File: config.mk
export PLATFORM = asap7
export DESIGN_NAME = bpsk_tx_framer
export DESIGN_NICKNAME = d
export VERILOG_FILES = /design/src/rtl/bpsk_pkg.sv /design/src/rtl/bpsk_bit_timer.sv /design/src/rtl/bpsk_tx_framer.sv
export SDC_FILE = /design/constraint.sdc
export NUM_CORES = 1
export LEC_CHECK = 0
export BUFFER_PORTS_ARGS = -buffer_cell BUFx2_ASAP7_75t_R
export CORE_MARGIN = 2.5
export CORE_UTILIZATION = 65
export CORNER = BC
export CTS_CLUSTER_DIAMETER = 40
export CTS_CLUSTER_SIZE = 8
export DETAILED_ROUTE_END_ITERATION = 10
export PLACE_DENSITY_LB_ADDON = 0.12
export SYNTH_ARGS = -nofsm -noshare
export SYNTH_HDL_FRONTEND = slang
export SYNTH_SLANG_ARGS = --single-unit
File: constraint.sdc
# times in ps, capacitances in fF
create_clock -name clk -period 450 [get_ports clk]
set_input_delay 0 -clock clk [delete_from_list [all_inputs] [get_ports clk]]
set_output_delay 0 -clock clk [all_outputs]
set_load 10 [all_outputs]
File: src/rtl/bpsk_pkg.sv
// bpsk_pkg: constants and FSM state type shared by the BPSK framer and deframer
package bpsk_pkg;

    localparam int          BYTE_W        = 8;
    localparam int          SYNC_W        = 16;
    localparam int          BIT_CNT_W     = 8;
    localparam logic [15:0] SYNC_WORD_DEF = 16'hD391;

    typedef enum logic [2:0] {
        ST_IDLE     = 3'd0,
        ST_PREAMBLE = 3'd1,
        ST_SYNC     = 3'd2,
        ST_PAYLOAD  = 3'd3,
        ST_GAP      = 3'd4
    } state_t;

endpackage

File: src/rtl/bpsk_bit_timer.sv
// bpsk_bit_timer: free-running bit-period divider, parked at zero while not running
module bpsk_bit_timer #(
    parameter int BIT_PERIOD = 20
) (
    input  logic clk,
    input  logic rst_n,
    input  logic run,
    output logic bit_tick
);

    localparam int W = (BIT_PERIOD > 2) ? $clog2(BIT_PERIOD) : 1;

    logic [W-1:0] cnt_q;

    assign bit_tick = run && (cnt_q == W'(BIT_PERIOD - 1));

    // count 0..BIT_PERIOD-1 while running, otherwise hold at zero
    always_ff @(posedge clk or negedge rst_n) begin
        if (!rst_n) cnt_q <= '0;
        else        cnt_q <= (run && !bit_tick) ? cnt_q + 1'b1 : '0;
    end

endmodule

File: src/rtl/bpsk_tx_framer.sv
// bpsk_tx_framer: wraps payload bytes into preamble + sync + payload + idle-gap bit frames
module bpsk_tx_framer
    import bpsk_pkg::*;
#(
    parameter int          BIT_PERIOD    = 20,
    parameter int          PREAMBLE_BITS = 16,
    parameter logic [15:0] SYNC_WORD     = SYNC_WORD_DEF,
    parameter int          GAP_BITS      = 8
) (
    input  logic              clk,
    input  logic              rst_n,
    input  logic [BYTE_W-1:0] s_data,
    input  logic              s_valid,
    input  logic              s_last,
    output logic              s_ready,
    output logic              bit_data_out,
    output logic              bit_data_out_en,
    output logic              busy,
    output logic              frame_done,
    output logic              underrun
);

    state_t                state_q, state_d;
    logic [BIT_CNT_W-1:0]  cnt_q, cnt_d;
    logic [BYTE_W-1:0]     hold_q, hold_d, shift_q, shift_d;
    logic                  hold_full_q, hold_full_d;
    logic                  hold_last_q, hold_last_d;
    logic                  shift_last_q, shift_last_d;
    logic                  closed_q, closed_d;
    logic                  frame_done_q, frame_done_d;
    logic                  underrun_q, underrun_d;
    logic                  bit_tick, run, accept, load;

    assign run             = (state_q != ST_IDLE);
    assign busy            = run;
    assign s_ready         = !hold_full_q && !closed_q;
    assign accept          = s_valid && s_ready;
    assign frame_done      = frame_done_q;
    assign underrun        = underrun_q;
    assign bit_data_out_en = (state_q == ST_PREAMBLE) || (state_q == ST_SYNC) || (state_q == ST_PAYLOAD);
    assign bit_data_out    = (state_q == ST_PREAMBLE) ? !cnt_q[0] :
                             (state_q == ST_SYNC)     ? SYNC_WORD[4'(SYNC_W - 1) - cnt_q[3:0]] :
                             (state_q == ST_PAYLOAD) && shift_q[BYTE_W-1];

    bpsk_bit_timer #(.BIT_PERIOD(BIT_PERIOD)) u_bit_timer (
        .clk      (clk),
        .rst_n    (rst_n),
        .run      (run),
        .bit_tick (bit_tick)
    );

    // frame sequencing; closed_q blocks intake once the frame is ended (s_last or underrun)
    always_comb begin
        state_d      = state_q;
        cnt_d        = cnt_q;
        hold_d       = hold_q;
        hold_full_d  = hold_full_q;
        hold_last_d  = hold_last_q;
        shift_d      = shift_q;
        shift_last_d = shift_last_q;
        closed_d     = closed_q;
        frame_done_d = 1'b0;
        underrun_d   = 1'b0;
        load         = 1'b0;
        case (state_q)
            ST_IDLE: begin
                cnt_d   = '0;
                state_d = accept ? ST_PREAMBLE : ST_IDLE;
            end
            ST_PREAMBLE: if (bit_tick) begin
                cnt_d = cnt_q + 1'b1;
                if (cnt_q == BIT_CNT_W'(PREAMBLE_BITS - 1)) begin
                    state_d = ST_SYNC;
                    cnt_d   = '0;
                end
            end
            ST_SYNC: if (bit_tick) begin
                cnt_d = cnt_q + 1'b1;
                if (cnt_q == BIT_CNT_W'(SYNC_W - 1)) begin
                    state_d = ST_PAYLOAD;
                    cnt_d   = '0;
                    load    = 1'b1;
                end
            end
            ST_PAYLOAD: if (bit_tick) begin
                cnt_d   = cnt_q + 1'b1;
                shift_d = {shift_q[BYTE_W-2:0], 1'b0};
                if (cnt_q == BIT_CNT_W'(BYTE_W - 1)) begin
                    cnt_d = '0;
                    if (shift_last_q) begin
                        state_d = ST_GAP;
                    end else if (hold_full_q) begin
                        load = 1'b1;
                    end else begin
                        state_d    = ST_GAP;
                        underrun_d = 1'b1;
                        closed_d   = 1'b1;
                    end
                end
            end
            ST_GAP: if (bit_tick) begin
                cnt_d = cnt_q + 1'b1;
                if (cnt_q == BIT_CNT_W'(GAP_BITS - 1)) begin
                    state_d      = ST_IDLE;
                    cnt_d        = '0;
                    frame_done_d = 1'b1;
                    closed_d     = 1'b0;
                end
            end
            default: state_d = ST_IDLE;
        endcase
        if (load) begin
            shift_d      = hold_q;
            shift_last_d = hold_last_q;
            hold_full_d  = 1'b0;
        end
        if (accept) begin
            hold_d      = s_data;
            hold_last_d = s_last;
            hold_full_d = 1'b1;
            closed_d    = closed_d || s_last;
        end
    end

    // state, datapath and pulse registers; reset aborts any frame silently
    always_ff @(posedge clk or negedge rst_n) begin
        if (!rst_n) begin
            state_q      <= ST_IDLE;
            cnt_q        <= '0;
            hold_q       <= '0;
            hold_full_q  <= 1'b0;
            hold_last_q  <= 1'b0;
            shift_q      <= '0;
            shift_last_q <= 1'b0;
            closed_q     <= 1'b0;
            frame_done_q <= 1'b0;
            underrun_q   <= 1'b0;
        end else begin
            state_q      <= state_d;
            cnt_q        <= cnt_d;
            hold_q       <= hold_d;
            hold_full_q  <= hold_full_d;
            hold_last_q  <= hold_last_d;
            shift_q      <= shift_d;
            shift_last_q <= shift_last_d;
            closed_q     <= closed_d;
            frame_done_q <= frame_done_d;
            underrun_q   <= underrun_d;
        end
    end

endmodule

After elaboration in Yosys (flattened, before gate mapping)
Memory sizes are Yosys's and may differ from the RTL's.
Cells that the tools add are included.

cells by class
  $add $sub $neg = 3
  magnitude comparators = 1
  muxes and demuxes = 49
  reduce and logical (&&, ||, !) cells = 23
  equal/unequal tests = 18

operators by type and width
  operator             number
  $mux 8               7
  $mux 3               10
  $mux 1               27
  $pmux 8 s3           1
  $ne 2x1->1 const B   9
  $pmux 3 s5           1
  $reduce_and 9->1     1
  $add 8x1->8 const B  1
  $eq 8x3->1 const B   1
  $eq 8x4->1 const B   1
  $eq 3x2->1 const B   2
  $reduce_bool 2->1    3
  $reduce_bool 3->1    2
  $add 5x1->5 const B  1
  $eq 5x5->1 const B   1
  $logic_and 1x1->1    5
  $lt 4x5->1 const B   1
  $mux 5               1
  $logic_not 1->1      4
  $pmux 1 s2           2
  $reduce_or 2->1      2
  $sub 4x4->4 const A  1
  $eq 3x1->1 const B   1
  $eq 3x3->1 const B   1
  other kinds (6)      8

storage, ports and cells
  register bits after elaboration = 38
  memory bits (read-only) = 16
  word-level logic and storage cells = 106
  memories kept = 1

memories
  memory           depth  width  read ports  clocked after Yosys merged registers in  wr ports  line                  RTL
  (no name shown)  16     1      1           0                                        0         bpsk_tx_framer.sv:42  (state_q == ST_SYNC) ? SYNC_WORD[4'(SYNC_W - 1) - cnt_q[3:0]] :

Depth between registers and ports, before layout
Gate-level depths: netlist (run 1).

  depth after elaboration = 7
  depth in mapped cells = 8
  gate-level depth less buffers = 6

By module
A second synthesis (run 1) with hierarchy kept.

unflattened totals
  cell total of the unflattened synthesis = 216
  area total of the unflattened synthesis = 31.420 µm²

modules (own cells, without submodules)
  module          instances  seq. area each (µm²)  cells each  area an instance (µm²)
  bpsk_tx_framer  1          12.510                192         27.512
  bpsk_bit_timer  1          1.895                 24          3.907

Least setup slack after synthesis (run 1)
OpenSTA, ideal clock, no wires.

  path kind = register to register
  start point = register u_bit_timer.cnt_q[0]
  end point = register cnt_q[6]
  data arrival time = 188.5 ps
  period minus slack after synthesis = 203.1 ps
  stages on the path, launching flop included = 7
  path slack = 246.9 ps
  library setup time = 14.6 ps
  path through = DFFASRHQNx1 > NOR2x2 > AND4x2 > MAJx2 > OA211x2 > AND5x1 > OR2x2

on the way
  longest elaborated chain between the ends = 4
  elaborated cells on any way between the ends = 5
  those cells by class = eq/ne: 3; reduce/logical: 2

ends and longest elaborated chain
  what                                   line                   RTL
  start, declared                        bpsk_bit_timer.sv:13   logic [W-1:0] cnt_q;
  start signal, assigned                 bpsk_bit_timer.sv:20   else cnt_q <= (run && !bit_tick) ? cnt_q + 1'b1 : '0;
  $eq 5x5->1 (*)                         bpsk_bit_timer.sv:15   assign bit_tick = run && (cnt_q == W'(BIT_PERIOD - 1));
  $logic_and 1x1->1 (*)                  bpsk_bit_timer.sv:15
  $ne 2x1->1 (no source line)            --
  $reduce_and 3->1 (no source line) (*)  --
  end signal, assigned                   bpsk_tx_framer.sv:140  cnt_q <= cnt_d;
  end, declared                          bpsk_tx_framer.sv:24   logic [BIT_CNT_W-1:0] cnt_q, cnt_d;

Mark *: on every way between the ends. The rest lies on a longest branch, timed or not.
A chain may end at the register's enable or synchronous reset.

Worst setup path after layout (run 1)
  start point = register state_q[0]
  end point = register hold_full_q

on the way
  longest elaborated chain between the ends = 5
  elaborated cells on any way between the ends = 8
  those cells by class = eq/ne: 2; mux: 3; reduce/logical: 3

ends and longest elaborated chain
  what                                    line                                        RTL
  start, declared                         bpsk_tx_framer.sv:23                        state_t state_q, state_d;
  start signal, assigned                  bpsk_tx_framer.sv:139                       state_q <= state_d;
  $reduce_bool 3->1                       bpsk_tx_framer.sv:34                        assign run = (state_q != ST_IDLE);
  $logic_and 1x1->1                       bpsk_bit_timer.sv:15
  $mux 1, on equally long branches        bpsk_tx_framer.sv:85, bpsk_tx_framer.sv:77
  $pmux 1 s2 (*)                          bpsk_tx_framer.sv:65                        case (state_q)
  $reduce_bool 2->1 (no source line) (*)  --
  end signal, assigned                    bpsk_tx_framer.sv:142                       hold_full_q <= hold_full_d;
  end, declared                           bpsk_tx_framer.sv:26                        logic hold_full_q, hold_full_d;

Marked as above.

==> results of run 1 <==
==> worst register-to-register path, stage delays in order (launching register included) <==
cell	delay, ps
DFFASRHQNx1	85
INVx1	49
AND5x1	37
AO32x1	44
NAND2x2	24
AO21x1	18
==> layout make-up <==
cell class | instances | area, sq um
Clock inverter | 3 | 0.248
Tap cell | 50 | 1.46
Inverter | 21 | 0.933
Multi-Input combinational cell | 160 | 16.5
Fill cell | 206 | 8.66
Sequential cell | 38 | 14.4
Tie cell | 38 | 1.66
Clock buffer | 5 | 0.365
Timing Repair Buffer | 48 | 3.50
==> layer usage <==
metal / GRT usage / wire length, um / share of wire / vias to the layer above
M1: - / - / - / 924
M2: 0.127 / 221 / 0.32 / 1339
M3: 0.112 / 338 / 0.49 / 234
M4: 0.0230 / 106 / 0.15 / 20
M5: 0.0147 / 18 / 0.026 / 0
M6: 0 / 0 / 0 / 0
M7: 0 / 0 / 0 / -
==> state kept, by name (all words and copies together) (netlist names) <==
name and count:
cnt_q 8, hold_q 8, shift_q 8, u_bit_timer.cnt_q 5, state_q 3, closed_q 1
frame_done 1, hold_full_q 1, hold_last_q 1, shift_last_q 1, underrun 1
==> cell usage in the layout (no fill, tap or decap), types with 3 or more instances in the layout <==
cell type	synthesis	routed
OA21x2	16	16
OR3x1	6	6
OA211x2	7	7
AND3x1	25	25
OAI21x1	3	3
DFFASRHQNx1	38	38
NAND2x1	14	14
NOR2x1	9	9
AOI211x1	7	7
INVx1	20	20
AO21x1	22	22
AND2x2	14	14
BUFx2	5	53
OR2x2	4	4
AND4x1	5	5
TIEHIx1	1	38
OR4x1	3	3
==> Yosys cell counts, types with 2 or more instances <==
master,n,area share
NAND2x1,14,0.037
MAJx2,2,0.0079
BUFx2,5,0.011
XNOR2x2,2,0.0097
NOR2x1,9,0.024
BUFx6f,5,0.022
AO21x1,22,0.058
AND2x2,14,0.037
DFFASRHQNx1,38,0.44
AND5x1,2,0.0071
AOI21x1,2,0.0071
AO32x1,2,0.0071
AND4x2,2,0.0071
XNOR2x1,2,0.011
INVx1,20,0.026
OAI21x1,3,0.011
AND3x1,25,0.066
OR3x1,6,0.016
OA211x2,7,0.025
AOI211x1,7,0.037
OA21x2,16,0.049
AND4x1,5,0.015
AND2x4,2,0.0088
OR2x2,4,0.011
OR4x1,3,0.0093
==> stage by stage <==
step                      utilization  power [uW]  cells  instance area [sq um]
after global placement          0.758         519    324                   36.2
after CTS                       0.817         604    362                   39.0
after detailed placement        0.758         521    324                   36.2
after floorplan                     -         510    268                   34.7
final                           0.819         613    363                   39.1
after global routing            0.819         633    363                   39.1
==> what timing repair did <==
item                                   4_1_cts  5_1_grt
gates resized for setup                      0        0
hold buffers                                30        1
endpoints found under the hold margin       48        7
==> final timing paths <==
path	from	end	slack, ps	cells past startpoint
setup / recovery	state_q[0]	hold_full_q	184	5
hold / removal	s_data[2]	hold_q[2]	3	5
setup reg to reg	state_q[0]	hold_full_q	184	5
hold reg to reg	hold_q[0]	shift_q[0]	43	1
max in group asynchronous	rst_n	cnt_q[4]	410	4
min in group asynchronous	rst_n	shift_q[7]	8	4
==> cells by family (layout without fill, tap and decap cells) <==
kind of cell | after synthesis | in the layout | synth area share
and+or+nand+nor | 90 | 90 | 0.255
AOI/OAI and AO/OA | 62 | 62 | 0.206
DFF | 38 | 38 | 0.435
buffers and inverters | 32 | 77 | 0.0639
xor gates and xnor gates | 6 | 6 | 0.0304
adders and majority gates | 2 | 2 | 0.00793
other | 1 | 38 | 0.00132
==> power breakdown <==
part,switching (uW),leakage (uW),internal (uW),total [uW]
Clock,47.6,0.000397,19.6,67.2
Sequential,58.6,0.00414,153,212
Combinational,163,0.0148,172,334
==> flow_summary.ini, run 1 <==
[outcome]
status = finished clean

[placed_design]
dpl.hpwl_um = 430
io_buffer_count = 17
gp_congestion = 0.555
pre_cts_slack_ps = 193

[grt]
grt_overflow = 0
grt_pass1_wl_um = 1120
grt.total_usage = 0.0570
grt_max_degree = 39
grt_pass1_vias = 2251

[synth]
synth.avg_cell_area_sq_um = 0.143
syn_area_sq_um = 33.1
ys_async_sr_fraction = 1.00
syn-instance-count = 231
synth_cell_type_count = 37
ys.flop_type = DFFASRHQNx1
seq_area_frac_synth = 0.435
synth_warnings = 1
ys_ff_latch = 38

[worst_setup_path]
critical_path_class = flop to flop
required_ps = 480
crit_family = flip-flops
cp.arrival_ps = 296
crit_buf_inv = 1
crit_chain = INVx1, AND5x1, AO32x1, NAND2x2, AO21x1
crit_path_start_kind = flop
crit_fanout = 16
max_stage_delay_ps = 85
cpMaxStageDelayCell = DFFASRHQNx1
cp-end-kind = flop

[cts]
cts_root_buf = BUFx2
cts_buffers = 5
clk_latency_ps = 42
clock-sinks = 38
cts_buffer_depth = 2
cts_tree = built
postCtsSetupRepairBufs = 0
cts_max_level = 2
cts.clk_slew.worst_paths_ps = 32

[die]
ioPinCount = 18
fp.dieH_um = 12.1
start_util = 0.693
die_area_sq_um = 147
core_area_sq_um = 47.7
die_w_um = 12.1
rows = 25

[detailed_routing]
wirelength_um = 685
drc = 0
drt-initial-drc-count = 100
routedWlPerCell_um = 1.89
vias_per_cell = 6.93
num_vias = 2517
dr.pass1.iters = 3
postRouteAntennaNets = 0

[hold_path]
hold_path.class = input pin to flop

[sta]
fin_hold_ws_ps = 3.20
finClkSkew_ps = 6.19
finalMaxSlewViolations = 0
min_period_ps = 266
fin_setup_tns_ps = 0
post-route-period-util = 0.591
setup_ws_ps = 184
max_slew_margin = 0.602
final_hold_viol_count = 0
grt_setup_unrepaired = false
setup_viol = 0
timing.fmax_ghz = 3.76
worst_pin_slew_ps = 127

[run]
cap_violations = 0

[layout]
synthToLayoutAreaGrowth_pct = 18.2
drive_gt1_frac = 0.355
n_antenna_cell = 0
fin_nets = 324

[pwr]
power_density_mw_per_mm2 = 15700
ir_drop_mv = 3.81
leakagePower_uw = 0.0193
Power figures use the tool's default switching activity.
==> run 2, diff against run 1 <==
--- a/config.mk
+++ b/config.mk
@@ -5,9 +5,10 @@
 export SDC_FILE = /design/constraint.sdc
 export NUM_CORES = 1
 export LEC_CHECK = 0
+export ABC_AREA = 1
 export BUFFER_PORTS_ARGS = -buffer_cell BUFx2_ASAP7_75t_R
 export CORE_MARGIN = 2.5
-export CORE_UTILIZATION = 65
+export CORE_UTILIZATION = 61
 export CORNER = BC
 export CTS_CLUSTER_DIAMETER = 40
 export CTS_CLUSTER_SIZE = 8
==> constraint.sdc (replaced) <==
# times in ps, capacitances in fF
create_clock -name clk -period 256 [get_ports clk]
set_input_delay 0 -clock clk [delete_from_list [all_inputs] [get_ports clk]]
set_output_delay 0 -clock clk [all_outputs]
set_load 10 [all_outputs]
==> run 2 against run 1 <==
The flow now finishes with violations (hold timing). Critical endpoint is now shift_q[2]. Critical path type unchanged. Clock skew decreased by 1.9 ps. Critical path depth increased by 3. Worst setup slack got worse by 160 ps. Largest cell class unchanged. Cell count increased by 12%. Sequential power decreased by 32%. Global-route usage decreased by 0.93 points. Hold slack got worse by 4.0 ps. First-iteration DRC count decreased by 31%. Routed wire length decreased by 10%. Die area increased by 9.7%.
==> flow_summary.ini, run 2 <==
[outcome]
status = finished, violations left
failed_checks = hold timing

[cts]
cts_buffers = 5
clock-sinks = 38
cts_resized = 0
postCtsSetupRepairBufs = 0
clk_latency_ps = 41
cts_root_buf = BUFx2
cts_tree = built
cts.clk_slew.worst_paths_ps = 29
cts_max_level = 2
cts_buffer_depth = 2

[worst_setup_path]
crit_path_start_kind = flop
cp.arrival_ps = 261
required_ps = 284
crit_fanout = 9
cp-end-kind = flop
r2r_slack_ps = 22
critical_path_class = flop to flop

[pwr]
leakagePower_uw = 0.0237
p_int_uw = 211
ir_drop_mv = 2.72
power_density_mw_per_mm2 = 7090
pwr-share-comb = 0.067
swShare = 0.312
switchingPower_uw = 95.7
seqPwrFrac = 0.469
clkPwrFrac = 0.464

[synth]
yosys.area.top_type_share = 0.397
syn-instance-count = 263
ys_async_sr_fraction = 1.00
ys_ff_latch = 38
synth.avg_cell_area_sq_um = 0.138
syn_area_sq_um = 36.2
synth_most_common_cell = NOR2x1
synth_top_cells_by_count = NOR2x1 (55), DFFASRHQNx1 (38), NAND2x1 (29)
ys.flop_type = DFFASRHQNx1
synth_warnings = 1
synthTopCellsByArea = DFFASRHQNx1 (40%), NOR2x1 (13%), NAND2x1 (7.0%), NAND3x1 (6.6%), NAND2x2 (5.2%)
seq_area_frac_synth = 0.397
yosysTopAreaCell = DFFASRHQNx1
synth_cell_type_count = 27

[die]
fp.dieH_um = 12.7
ioPinCount = 18
rows = 27
core_area_sq_um = 55.9
die_area_sq_um = 161
start_util = 0.648
die_w_um = 12.7

[layout]
layout_common_cells = NOR2x1 (55), BUFx2 (53), DFFASRHQNx1 (38), TIEHIx1 (38), NAND2x1 (29)
final_common_cell = NOR2x1
fin_nets = 365
utilization = 0.776
top_regs = cnt_q: 8 flops, hold_q: 8 flops, shift_q: 8 flops
fin_cells = 408
n_antenna_cell = 0
drive_gt1_frac = 0.288
synthToLayoutAreaGrowth_pct = 19.6

[placed_design]
gp_congestion = 0.555
dp_cells = 369
dpl.hpwl_um = 429
io_buffer_count = 17
pre_cts_slack_ps = 28.7

[sta]
timing.fmax_ghz = 4.28
finClkSkew_ps = 4.29
setup_ws_ps = 22.2
final_hold_viol_count = 1
worst_pin_slew_ps = 131
setup_viol = 0
grt_setup_unrepaired = false
fin_setup_tns_ps = 0
post-route-period-util = 0.913
max_slew_margin = 0.592
fin_hold_ws_ps = -0.842
min_period_ps = 234
finalMaxSlewViolations = 0

[detailed_routing]
postRouteAntennaNets = 0
drt-initial-drc-count = 69
num_vias = 2466
wirelength_um = 616
vias_per_cell = 6.04
routedWlPerCell_um = 1.51
drc = 0
dr.pass1.iters = 4

[grt]
grt.total_usage = 0.0477
grt_max_degree = 39
grt_pass1_wl_um = 1050
grt_overflow = 0
grt_pass1_vias = 2311

[run]
cap_violations = 0

[hold_path]
hold_path.class = input pin to async pin
==> run 2: path summary, 6_finish.rpt <==
kind                            start              endpoint  cells after the start
max                        state_q[0]            shift_q[2]                      8
min                             rst_n  u_bit_timer.cnt_q[3]                      3
max reg2reg                state_q[0]            shift_q[2]                      8
min reg2reg                shift_q[0]            shift_q[0]                      1
max in group asynchronous       rst_n            shift_q[0]                      3
min in group clk            s_data[4]             hold_q[4]                      5
==> run 2: cell families after synthesis <==
kind of cell | count (synthesis) | share of synthesized area
buffers and inverters | 38 | 0.0623
AOI/OAI and AO/OA | 46 | 0.132
and+or+nand+nor | 139 | 0.402
other | 1 | 0.00121
xor gates and xnor gates | 1 | 0.00442
DFF | 38 | 0.397
==> run 2: area by class of cell <==
cell class / instances / area [sq um]
fill: 300 / 12.5
tap: 54 / 1.57
sequential: 38 / 14.4
tie: 38 / 1.66
clock buffer: 6 / 0.598
inverter: 32 / 1.55
timing repair buffer: 52 / 3.85
clock inverter: 2 / 0.190
multi-input combinational: 186 / 19.5
==> run 2: metrics by stage <==
step / hold slack [ps] / total power [uW] / instance area [sq um]
finish: -0.842 / 307 / 43.4
floorplan: -16.9 / 154 / 37.9
detailed placement: 14.9 / 162 / 40.3
CTS: 1.69 / 309 / 43.4
global placement: 14.7 / 162 / 40.3
global route: 2.36 / 317 / 43.4
==> run 2: power by group through the flow <==
stage / registers [uW] / logic [uW] / clock network [uW]
after floorplan: 149 / 5.14 / 0
after global placement: 149 / 13.2 / 0
after detailed placement: 149 / 13.2 / 0
after CTS: 144 / 20.1 / 145
after global routing: 144 / 21.9 / 151
final: 144 / 20.5 / 143
==> run 2: critical path, cell delays in order, from the launching register on <==
cell,delay (ps)
DFFASRHQNx1,61
INVx1,25
NAND3x1,26
NOR2x1,18
NAND2x1,18
AOI21x1,28
NOR2x1,17
NOR2x1,16
NAND2x2,9
==> run 2: what timing repair did <==
action	4_1_cts	5_1_grt
hold buffers	31	0
hold endpoints to repair	48	0
endpoints found under the setup margin	0	0
==> run 2: per-layer routing <==
metal	vias up	wire length, um	GRT usage
M6	0	0	0
M4	16	64	0.0160
M3	125	314	0.0944
M7	-	0	0
M2	1358	224	0.108
M5	0	13	0.0134
M1	967	-	-
==> run 3, diff against run 2 <==
--- a/config.mk
+++ b/config.mk
@@ -13,6 +13,7 @@
 export CTS_CLUSTER_DIAMETER = 40
 export CTS_CLUSTER_SIZE = 8
 export DETAILED_ROUTE_END_ITERATION = 10
+export MAX_ROUTING_LAYER = M5
 export PLACE_DENSITY_LB_ADDON = 0.12
 export SYNTH_ARGS = -nofsm -noshare
 export SYNTH_HDL_FRONTEND = slang
==> run 3 against run 2 <==
The run still ends with hold timing unresolved. Power grew 2.8%. Die area stayed put. Critical path depth did not move. First-iteration DRC count is 4.3% higher. Clock power rose by 6%. Worst setup slack better by 1.6 ps. Non-clock buffer count up 1. Routed wire length fell by 1.8%. Flip-flop and latch count stayed put. Clock-buffer cell count rose by 1. Clock skew fell by 0.37 ps. Cell area up 0.37%. Critical path type unchanged. Critical endpoint is now state_q[0].
==> flow_summary.ini, run 3 (synthesis gave the netlist of run 2 again) <==
[placed_design]
io_buffer_count = 17
dpl.hpwl_um = 441
pre_cts_slack_ps = 31.7
gp_congestion = 0.613

[sta]
worst_pin_slew_ps = 127
max_slew_margin = 0.602
finalMaxSlewViolations = 0
grt_setup_unrepaired = false
min_period_ps = 232
final_hold_viol_count = 3
fin_hold_ws_ps = -1.28
timing.fmax_ghz = 4.31
fin_setup_tns_ps = 0
setup_ws_ps = 23.9
finClkSkew_ps = 3.92
post-route-period-util = 0.907
setup_viol = 0

[cts]
clock-sinks = 38
cts_buffers = 5
cts_root_buf = BUFx2
cts.clk_slew.worst_paths_ps = 27
clk_latency_ps = 40
cts_max_level = 2
cts_resized = 0
postCtsSetupRepairBufs = 0
cts_buffer_depth = 2
cts_tree = built

[detailed_routing]
dr.pass1.iters = 3
routedWlPerCell_um = 1.48
drc = 0
postRouteAntennaNets = 0
wirelength_um = 605
drt-initial-drc-count = 72
vias_per_cell = 6.01
num_vias = 2459

[pwr]
ir_drop_mv = 2.48
power_density_mw_per_mm2 = 7250
clkPwrFrac = 0.479
seqPwrFrac = 0.457
leakagePower_uw = 0.0239
swShare = 0.286
pwr-share-comb = 0.064
p_int_uw = 225
switchingPower_uw = 90.4
p_total_uw = 316

[worst_setup_path]
crit_path_start_kind = flop
crit_buf_inv = 1
crit_top_cell = NOR2x1
required_ps = 282
cp-end-kind = flop
cpMaxStageDelayCell = DFFASRHQNx1
crit_family = simple AND/OR/NAND/NOR gates
critical_path_class = flop to flop
max_stage_delay_ps = 70
cp.arrival_ps = 258
r2r_slack_ps = 24
crit_fanout = 6
crit_chain = INVx4, NOR2x1, NAND2x1, OAI21x1, NAND2x1, NAND3x1, NOR2x1, NOR2x1

[layout]
drive_gt1_frac = 0.290
multi_input_area_sq_um = 19.5
layout_common_cells = NOR2x1 (55), BUFx2 (53), DFFASRHQNx1 (38), TIEHIx1 (38), NAND2x1 (29)
final_common_cell = NOR2x1
seq_area_sq_um = 14.4
fin_nets = 366
n_antenna_cell = 0
synthToLayoutAreaGrowth_pct = 20.1
fillCellCount = 304
top_regs = cnt_q: 8 flops, hold_q: 8 flops, shift_q: 8 flops

[run]
cap_violations = 0

[die]
core_area_sq_um = 55.9
rows = 27
die_area_sq_um = 161
die_w_um = 12.7
ioPinCount = 18
start_util = 0.648
fp.dieH_um = 12.7

[grt]
grt_pass1_vias = 2231
grt.total_usage = 0.0610
grt_pass1_wl_um = 1020
grt_overflow = 0
grt_max_degree = 39

[outcome]
failed_checks = hold timing
status = finished, violations left

[hold_path]
hold_path.class = input pin to async pin
-- run 3: path summary, 6_finish.rpt --
check	start	to	cells past startpoint
setup / recovery	state_q[2]	state_q[0]	8
hold / removal	rst_n	cnt_q[1]	3
setup reg to reg	state_q[2]	state_q[0]	8
hold reg to reg	closed_q	closed_q	1
max in group asynchronous	rst_n	cnt_q[0]	3
min in group clk	s_data[1]	hold_q[1]	5
-- run 3: final cells by class --
type                            count  share of cell area
Timing Repair Buffer               53              0.0905
Tap cell                           54              0.0362
Clock inverter                      1             0.00201
Clock buffer                        7              0.0178
Tie cell                           38              0.0382
Inverter                           32              0.0355
Sequential cell                    38               0.331
Multi-Input combinational cell    186               0.449
-- run 3: worst min-delay path, delay by kind of cell --
kind	cells	cell delay, ps
buffers and inverters	3	69
-- run 3: repair_timing --
| item | in CTS | in global routing |
|---|---|---|
| endpoints found under the setup margin | 0 | 0 |
| endpoints found under the hold margin | 48 | 0 |
| hold buffers | 31 | 0 |
-- run 3: power groups by stage --
| stage | Sequential [uW] | Clock, uW | Combinational, uW |
|---|---|---|---|
| after detailed placement | 149 | 0 | 13.2 |
| after CTS | 144 | 152 | 20.1 |
| after global routing | 144 | 160 | 21.9 |
| final | 144 | 151 | 20.3 |
| after global placement | 149 | 0 | 13.1 |
| after floorplan | 149 | 0 | 5.14 |
-- run 3: routing by layer --
metal  GRT usage  wire length [um]  up-vias
M6             -                 0        0
M1             -                 -      969
M3        0.0915               290      126
M4        0.0177                60       20
M7             -                 0        -
M5        0.0141                17        0
M2         0.104               236     1344
-- run 3: metrics by stage --
step	cells	utilization	cell area [sq um]
after floorplan	300	-	37.9
after global placement	370	0.723	40.4
after detailed placement	370	0.723	40.4
after CTS	409	0.779	43.5
after global routing	409	0.779	43.5
final	409	0.779	43.5
